**src/rtl/axis_counter_source_if.sv**
```systemverilog
// ============================================================================
// Module      : axis_counter_source_if
// Description : AXI-Stream beat bundle (tdata/tvalid/tready/tlast) with
//               master and slave modports.
// Revision    : 1.0 - initial release
// ============================================================================
`default_nettype none

interface axis_counter_source_if #(
    parameter int c_WIDTH = 8
);
    logic [c_WIDTH-1:0] tdata;
    logic               tvalid;
    logic               tready;
    logic               tlast;

    modport master (
        output tdata,
        output tvalid,
        output tlast,
        input  tready
    );

    modport slave (
        input  tdata,
        input  tvalid,
        input  tlast,
        output tready
    );
endinterface

`default_nettype wire

```
**src/rtl/axis_counter_source.sv**
```systemverilog
// ============================================================================
// Module      : axis_counter_source
// Description : AXI-Stream packet source emitting a programmed number of
//               fixed-length packets whose payload is a free-running counter.
//               Optional inter-packet gap enabled by AXIS_COUNTER_SOURCE_GAP_EN.
// Revision    : 1.0 - initial release
// ============================================================================
`default_nettype none

module axis_counter_source #(
    parameter int c_WIDTH     = 8,
    parameter int c_LEN_WIDTH = 8,
    parameter int c_CNT_WIDTH = 16
) (
    input  wire logic                   clk,
    input  wire logic                   rst,
    input  wire logic                   i_start,
    input  wire logic                   i_stop,
    input  wire logic [c_LEN_WIDTH-1:0] i_pkt_len,
    input  wire logic [c_CNT_WIDTH-1:0] i_pkt_count,
`ifdef AXIS_COUNTER_SOURCE_GAP_EN
    input  wire logic [7:0]             i_gap_len,
`endif
    output logic                        o_busy,
    output logic                        o_done,
    output logic [c_CNT_WIDTH-1:0]      o_pkts_sent,
    axis_counter_source_if.master       m_axis
);

`ifdef AXIS_COUNTER_SOURCE_GAP_EN
    typedef enum logic [1:0] {
        S_IDLE = 2'd0,
        S_SEND = 2'd1,
        S_DONE = 2'd2,
        S_GAP  = 2'd3
    } state_t;
`else
    typedef enum logic [1:0] {
        S_IDLE = 2'd0,
        S_SEND = 2'd1,
        S_DONE = 2'd2
    } state_t;
`endif

    state_t                 r_state;
    state_t                 w_next;

    logic [c_WIDTH-1:0]     r_tdata;
    logic [c_LEN_WIDTH-1:0] r_beat;
    logic [c_LEN_WIDTH-1:0] r_last_idx;
    logic [c_CNT_WIDTH-1:0] r_count;
    logic [c_CNT_WIDTH-1:0] r_pkts_sent;

    logic                   w_tvalid;
    logic                   w_tlast;
    logic                   w_xfer;
    logic                   w_last_xfer;
    logic                   w_end;
    logic [c_CNT_WIDTH-1:0] w_pkts_next;

`ifdef AXIS_COUNTER_SOURCE_GAP_EN
    logic [7:0]             r_gap_len;
    logic [7:0]             r_gap_cnt;
    logic                   r_gap_stop;
`endif

    assign w_xfer      = w_tvalid && m_axis.tready;
    assign w_last_xfer = w_xfer && w_tlast;
    assign w_pkts_next = r_pkts_sent + 1'b1;
    // A run of pkt_count==0 never ends on count, only on stop.
    assign w_end       = ((r_count != '0) && (w_pkts_next == r_count)) || i_stop;

    always_ff @(posedge clk or posedge rst) begin
        if (rst) begin
            r_state <= S_IDLE;
        end else begin
            r_state <= w_next;
        end
    end

    always_comb begin
        w_next   = r_state;
        w_tvalid = 1'b0;
        w_tlast  = 1'b0;
        o_busy   = (r_state != S_IDLE);
        o_done   = 1'b0;
        case (r_state)
            S_IDLE: begin
                if (i_start) begin
                    w_next = S_SEND;
                end
            end
            S_SEND: begin
                w_tvalid = 1'b1;
                w_tlast  = (r_beat == r_last_idx);
                if (w_last_xfer) begin
                    if (w_end) begin
                        w_next = S_DONE;
`ifdef AXIS_COUNTER_SOURCE_GAP_EN
                    end else if (r_gap_len != 8'd0) begin
                        w_next = S_GAP;
`endif
                    end else begin
                        w_next = S_SEND;
                    end
                end
            end
            S_DONE: begin
                o_done = 1'b1;
                w_next = S_IDLE;
            end
`ifdef AXIS_COUNTER_SOURCE_GAP_EN
            S_GAP: begin
                // Stop seen at any point of the gap ends the run once it expires.
                if (r_gap_cnt <= 8'd1) begin
                    w_next = (r_gap_stop || i_stop) ? S_DONE : S_SEND;
                end
            end
`endif
            default: begin
                w_next = S_IDLE;
            end
        endcase
    end

    always_ff @(posedge clk or posedge rst) begin
        if (rst) begin
            r_tdata     <= '0;
            r_beat      <= '0;
            r_last_idx  <= '0;
            r_count     <= '0;
            r_pkts_sent <= '0;
        end else begin
            if ((r_state == S_IDLE) && i_start) begin
                r_last_idx  <= (i_pkt_len == '0) ? '0 : (i_pkt_len - 1'b1);
                r_count     <= i_pkt_count;
                r_pkts_sent <= '0;
                r_tdata     <= '0;
                r_beat      <= '0;
            end else if (w_xfer) begin
                r_tdata <= r_tdata + 1'b1;
                if (w_tlast) begin
                    r_beat      <= '0;
                    r_pkts_sent <= w_pkts_next;
                end else begin
                    r_beat <= r_beat + 1'b1;
                end
            end
        end
    end

`ifdef AXIS_COUNTER_SOURCE_GAP_EN
    always_ff @(posedge clk or posedge rst) begin
        if (rst) begin
            r_gap_len  <= '0;
            r_gap_cnt  <= '0;
            r_gap_stop <= 1'b0;
        end else begin
            if ((r_state == S_IDLE) && i_start) begin
                r_gap_len <= i_gap_len;
            end
            if ((r_state == S_SEND) && (w_next == S_GAP)) begin
                r_gap_cnt  <= r_gap_len;
                r_gap_stop <= 1'b0;
            end else if (r_state == S_GAP) begin
                r_gap_cnt  <= r_gap_cnt - 1'b1;
                r_gap_stop <= r_gap_stop | i_stop;
            end
        end
    end
`endif

    assign o_pkts_sent   = r_pkts_sent;
    assign m_axis.tdata  = r_tdata;
    assign m_axis.tvalid = w_tvalid;
    assign m_axis.tlast  = w_tlast;

endmodule

`default_nettype wire

```
**src/flat_wrapper.sv**
```systemverilog
// flat-port wrapper written by rule: the top's interface ports become plain ports
module axis_counter_source_flat 
#(
    parameter int c_WIDTH     = 8,
    parameter int c_LEN_WIDTH = 8,
    parameter int c_CNT_WIDTH = 16
)
  (clk, rst, i_start, i_stop, i_pkt_len, i_pkt_count, o_busy, o_done, o_pkts_sent, m_axis_tdata, m_axis_tvalid, m_axis_tlast, m_axis_tready);
  axis_counter_source_if #(.c_WIDTH(c_WIDTH)) m_axis_i ();
  input  wire logic clk;
  input  wire logic rst;
  input  wire logic i_start;
  input  wire logic i_stop;
  input  wire logic [c_LEN_WIDTH-1:0] i_pkt_len;
  input  wire logic [c_CNT_WIDTH-1:0] i_pkt_count;
  output logic o_busy;
  output logic o_done;
  output logic [c_CNT_WIDTH-1:0] o_pkts_sent;
  output wire logic [$bits(m_axis_i.tdata)-1:0] m_axis_tdata;
  output wire logic [$bits(m_axis_i.tvalid)-1:0] m_axis_tvalid;
  output wire logic [$bits(m_axis_i.tlast)-1:0] m_axis_tlast;
  input wire logic [$bits(m_axis_i.tready)-1:0] m_axis_tready;
  assign m_axis_tdata = m_axis_i.tdata;
  assign m_axis_tvalid = m_axis_i.tvalid;
  assign m_axis_tlast = m_axis_i.tlast;
  assign m_axis_i.tready = m_axis_tready;
  axis_counter_source #(.c_WIDTH(c_WIDTH), .c_LEN_WIDTH(c_LEN_WIDTH), .c_CNT_WIDTH(c_CNT_WIDTH)) u_core (.clk(clk), .rst(rst), .i_start(i_start), .i_stop(i_stop), .i_pkt_len(i_pkt_len), .i_pkt_count(i_pkt_count), .o_busy(o_busy), .o_done(o_done), .o_pkts_sent(o_pkts_sent), .m_axis(m_axis_i));
endmodule
```
**config.mk**
```make
export PLATFORM = asap7
export DESIGN_NAME = axis_counter_source_flat
export DESIGN_NICKNAME = d
export VERILOG_FILES = /design/src/rtl/axis_counter_source_if.sv /design/src/rtl/axis_counter_source.sv /design/src/flat_wrapper.sv
export SDC_FILE = /design/constraint.sdc
export NUM_CORES = 1
export LEC_CHECK = 0
export BUFFER_PORTS_ARGS = -buffer_cell BUFx4_ASAP7_75t_R
export CORE_ASPECT_RATIO = 1.1
export CORE_MARGIN = 0.75
export CORE_UTILIZATION = 50
export CORNER = WC
export DETAILED_ROUTE_END_ITERATION = 8
export PLACE_DENSITY = 0.75
export SYNTH_ARGS = -nofsm -noshare
export SYNTH_HDL_FRONTEND = slang
export SYNTH_SLANG_ARGS = --single-unit
```
**constraint.sdc**
```tcl
# times in ps, capacitances in fF
create_clock -name clk -period 810 [get_ports clk]
set_input_delay 40.5 -clock clk [delete_from_list [all_inputs] [get_ports clk]]
set_output_delay 40.5 -clock clk [all_outputs]
set_load 3 [all_outputs]
```
Word-level counts from Yosys, hierarchy flattened
Index checks and enable logic that the tools add are counted.
{"block": "totals", "register_bits": 58, "input_bits": 29, "word_cells": 45, "out_inout_bits": 28}
{"block": "op_classes", "mux": 16, "n_eq_ne": 6, "reduce_logical": 13, "n_addsub": 4}
{"op": "2-to-1 mux 16 bit", "n": 3}
{"op": "2-to-1 mux 8 bit", "n": 6}
{"op": "adder 16 x 1 -> 16 bit, second input constant", "n": 1}
{"op": "adder 8 x 1 -> 8 bit, second input constant", "n": 2}
{"op": "== test 16 bit", "n": 1}
{"op": "nonzero test 16 bit", "n": 1}
{"op": "== test 8 bit", "n": 1}
{"op": "logical NOT 8 bit", "n": 1}
{"op": "subtractor 8 x 1 -> 8 bit, second input constant", "n": 1}
{"op": "2-to-1 mux 2 bit", "n": 3}
{"op": "nonzero test 2 bit", "n": 3}
{"op": "logical AND 1 bit", "n": 4}
{"op": "case mux 2 bit (2 select lines)", "n": 1}
{"op": "AND reduction 2 bit", "n": 2}
{"op": "2-to-1 mux 1 bit", "n": 3}
{"op": "== test 2 x 1 -> 1 bit, second input constant", "n": 1}
{"op": "== test 2 bit, second input constant", "n": 1}
{"op": "logical NOT 2 bit", "n": 1}
{"op": "inequality test 2 x 1 -> 1 bit, second input constant", "n": 1}
{"op": "inequality test 2 bit, second input constant", "n": 1}
{"op": "logical OR 1 bit", "n": 1}

Longest topological paths before layout
{"block": "depth", "depth_word": 7, "ltp_mapped": 10, "ltp_nobuf": 7}

Worst setup path after synthesis
OpenSTA, ideal clock, no wires.
{"block": "synth_path", "path_kind": "register to register", "from": "reg u_core.r_pkts_sent[1] (netlist: u_core.o_pkts_sent[1])", "to": "reg u_core.r_state[1]", "slack_ps": 271.9, "stages_incl_launch_ff": 10, "setup_ps": 34.2, "synth_period_minus_slack_ps": 538.1, "required_time_ps": 775.8, "t_arrival_ps": 504.0, "n_path_buf": 2, "cell_sequence": "DFFASRHQNx1 > BUFx6f > OR4x1 > BUFx3 > OR3x1 > XNOR2x2 > AND3x1 > AND5x1 > AND5x2 > OA21x2"}
{"block": "synth_via", "elab_chain_len": 7}
{"element": "start: declaration", "line_no": "axis_counter_source.sv:52", "text": "logic [c_CNT_WIDTH-1:0] r_pkts_sent;"}
{"element": "start signal: assignment", "line_no": "axis_counter_source.sv:144", "text": "r_pkts_sent <= w_pkts_next;"}
{"element": "adder 16 x 1 -> 16 bit", "line_no": "axis_counter_source.sv:69", "text": "assign w_pkts_next = r_pkts_sent + 1'b1;"}
{"element": "== test 16 bit", "line_no": "axis_counter_source.sv:71", "text": "assign w_end = ((r_count != '0) && (w_pkts_next == r_count)) || i_stop;"}
{"element": "logical AND 1 bit", "line_no": "axis_counter_source.sv:71"}
{"element": "logical OR 1 bit", "line_no": "axis_counter_source.sv:71"}
{"element": "2-to-1 mux 2 bit", "line_no": "axis_counter_source.sv:97", "text": "if (w_end) begin"}
{"element": "2-to-1 mux 2 bit", "line_no": "axis_counter_source.sv:96", "text": "if (w_last_xfer) begin"}
{"element": "case mux 2 bit (2 select lines)", "line_no": "axis_counter_source.sv:87", "text": "case (r_state)"}
{"element": "end signal: assignment", "line_no": "axis_counter_source.sv:77", "text": "r_state <= w_next;"}
{"element": "end: declaration", "line_no": "axis_counter_source.sv:45", "text": "state_t r_state;"}
No other way between the ends. The select of a mux whose other input is x is not followed.
A chain may end at the register's enable or synchronous reset.

Worst setup path in the final report
{"block": "layout_path", "from": "reg u_core.r_pkts_sent[0] (netlist: u_core.o_pkts_sent[0])", "to": "reg u_core.r_state[1]"}
Same word-level chain as after synthesis.

==> key figures <==
Global route
  • Overflow after GRT: 0
  • GRT Resource Usage Total: 0.0924
  • Vias in the first global route: roughly 3600
  • Largest net degree at the start of global routing: 59
  • Global-route wire length before repair: approximately 1600 µm

Synth
  • Share of Yosys cell area claimed by the top area cell type: 0.423
  • Post-synthesis cell type count: 31
  • Synthesized flop and latch total: 58
  • Yosys warns: 1
  • Async SR Flop Fraction: 1.00
  • Post-Syn Instances: around 360
  • Register area share after synthesis: 0.423
  • Mean Syn Cell Area: between 0.1 and 0.15 µm²
  • Most common library cells after synthesis: DFFASRHQNx1, INVx1, OA21x2, XNOR2x2
  • Area contributors post-synth: DFFASRHQNx1, XNOR2x2, OA21x2, AND3x1, NAND2x1
  • Most numerous cell in the Yosys netlist: DFFASRHQNx1
  • Post-synthesis instance area: about 52 µm²
  • Commonest register cell after synthesis: DFFASRHQNx1
  • Dominant cell type by area after synthesis: DFFASRHQNx1

Critical path
  • Buffer and inverter count on the worst path: 0
  • Crit-path max FO: 10
  • Worst path required time: 876 ps
  • Reg-to-reg setup timing slack: 190 ps
  • Worst Setup Path Type: register to register
  • CP Data Arrival Time: about 690 ps
  • Slowest CP cell: DFFASRHQNx1
  • Critical Path Start Type: register
  • Crit. End Element: register
  • Worst r2r path cells: 7
  • Origin of the critical flop-to-flop path: u_core.o_pkts_sent[0]
  • Critical path's top delay family: simple AND/OR/NAND/NOR gates
  • Worst R2R End: u_core.r_state[1]
  • Max incr delay on CP: 146 ps
  • CP Cell Sequence: OR5x1, NAND2x1, AO221x1, AND4x1, AND5x1, AND5x2, OA21x2

Drt
  • WL per Instance: 1.75 µm
  • Number of routed nets with antenna violations: 0
  • 1st-iter DRT viols: 80
  • Final WL: approximately 1000 µm
  • M3 wire len: around 510 µm
  • Pre-antenna DRT Iters: 3
  • Top Layer Used: M5
  • Vias: ~3800
  • WL M2: roughly 380 µm
  • M4 Wirelength: 94 µm
  • Post-route DRC violation count: 0
  • Via-to-Cell Ratio: 6.66

Final layout
  • Final nets: approximately 520
  • P&R area growth vs syn: 23.5%
  • Fill cell count: 555
  • N_diodes: 0
  • Area of the multi-input gates: around 27 µm²
  • Final Non-Filler Cells: 575
  • Share of layout cells above drive strength 1: 0.376
  • Storage element area: 22.0 µm²

Min path
  • Hold path cells: 3
  • Hold Crit Class: primary input to register
  • Hold path startpoint: i_pkt_count[6]
  • Sink of the worst hold path: u_core.r_count[6]

Timing
  • Final Hold Fails: 0
  • Max-slew violation count: 0
  • Least-Margin Pin Slew: around 260 ps
  • RSZ-0062 raised after global routing: false
  • Final setup vio count: 0
  • FMAX: approximately 1600 MHz
  • Post-layout min period: 620 ps
  • Final period utilization: 0.765
  • Max-slew headroom: 0.187
  • TNS Setup: 0 ps
  • Clock skew: 8.83 ps

Power
  • Combinational share of power: 0.406
  • Peak VDD IR: ~1.6 mV
  • Share of power burned in registers: 0.419
  • Internal power: 194 µW
  • Switching pwr: 94.4 µW
  • Switching share of power: 0.326
  • Leakage: about 680 nW
  • Clk pwr share: 0.174
  • PwrDens: around 4500 mW/mm²

Place
  • Cells after DPL: 540
  • DP Wirelength: about 730 µm
  • Final Wtd Congestion: between 0.5 and 0.6
  • Number of port buffers: 56

Clocking
  • Post-CTS sizing: 0
  • CTS Buffer Depth: 2
  • TritonCTS clock tree: done
  • Clk slew on worst S/H paths: 47 ps
  • H-tree depth: 3
  • TritonCTS Sinks: between 50 and 60
  • Clock Latency Late Sink: around 94 ps
  • Post-CTS setup buffers: 0
  • Clk root buf: BUFx2
  • Num CTS Buffers: 9

Floorplan
  • Ports: 57
  • Initial core utilization: 0.511
  • Die ar.: around 140 µm²
  • Die Y: roughly 12 µm
  • Die Span X: 11.2 µm
  • Row count: 39
  • Core ar.: between 100 and 150 µm²

Job
  • Max_cap viols: 0

Status
  • Outcome: completed
## cells by family after synthesis
| logic type | after synthesis | synth area share |
|---|---|---|
| AND/OR/NAND/NOR | 134 | 0.243 |
| other | 1 | 0.000841 |
| flip-flops | 58 | 0.423 |
| buffers and inverters | 56 | 0.0614 |
| AO/OA/AOI/OAI | 83 | 0.173 |
| XOR/XNOR | 32 | 0.0987 |
## worst max path at each step
| stage | start | to | slack (ps) | cells after the start |
|---|---|---|---|---|
| 2_1_floorplan | u_core.o_pkts_sent[1] | u_core.r_state[1] | 272 | 9 |
| 3_3_place_gp | u_core.o_pkts_sent[0] | u_core.r_state[1] | 211 | 7 |
| 3_5_place_dp | u_core.o_pkts_sent[0] | u_core.r_state[1] | 201 | 7 |
| 4_1_cts | u_core.o_pkts_sent[0] | u_core.r_state[1] | 196 | 7 |
| 5_1_grt | u_core.o_pkts_sent[0] | u_core.r_state[1] | 182 | 7 |
| 6_report | u_core.o_pkts_sent[0] | u_core.r_state[1] | 190 | 7 |
## flip-flops by register name (all words and copies together) (netlist names)
register             flops
u_core.o_pkts_sent      16
u_core.r_count          16
u_core.m_axis.tdata      8
u_core.r_beat            8
u_core.r_last_idx        8
u_core.r_state           2
## power groups by stage
stage / Combinational (mW) / Sequential (mW) / Clock, mW
5_1_grt: 0.123 / 0.123 / 0.0531
2_1_floorplan: 0.0979 / 0.118 / 0
4_1_cts: 0.118 / 0.121 / 0.0507
3_5_place_dp: 0.116 / 0.123 / 0
3_3_place_gp: 0.115 / 0.123 / 0
6_report: 0.118 / 0.121 / 0.0504
## final cells by class
cell class                      instances  area share
Clock buffer                           16      0.0259
Inverter                               39      0.0270
Multi-Input combinational cell        249       0.417
Sequential cell                        58       0.342
Tap cell                               78      0.0354
Tie cell                               58      0.0395
Timing Repair Buffer                   77       0.113
## metrics by stage
stage	setup WS (ps)	utilization	hold WS (ps)	cell area (µm²)	power (mW)
2_1_floorplan	272	-	31.5	54.5	0.215
3_3_place_gp	211	0.601	70.7	61.2	0.238
3_5_place_dp	201	0.601	70.6	61.2	0.239
4_1_cts	196	0.630	1.03	64.1	0.290
5_1_grt	182	0.631	0.514	64.2	0.299
6_report	190	0.631	9.74	64.2	0.289
## cells in the final DEF (no fill, tap or decap), drive strengths merged, types with 6 or more instances in the layout
cell,n
BUF,93
NAND2,25
XNOR2,26
DFFASRHQN,58
TIEHI,58
AND4,8
NOR2,10
OR3,24
OR2,7
AND3,25
XOR2,6
OR4,8
AND2,18
OA211,6
OAI21,15
AO21,23
INV,39
OA21,27
## layer usage
metal / up-vias / global-route usage
M7: - / 0
M2: 2123 / 0.221
M5: 0 / 0.0305
M4: 51 / 0.0250
M1: 1438 / -
M3: 220 / 0.179
M6: 0 / 0
## worst reg2reg max path, stage by stage, from the launching register on
cell         delay, ps
DFFASRHQNx1        146
OR5x1              138
NAND2x1             44
AO221x1             51
AND4x1              49
AND5x1              65
AND5x2              66
OA21x2              35
## timing repair
item                                    in CTS  in global routing
hold endpoints to repair                    17                  2
hold buffers                                17                  2
endpoints found under the setup margin       0                  0
No activity file was read; power rests on OpenSTA's default activity.
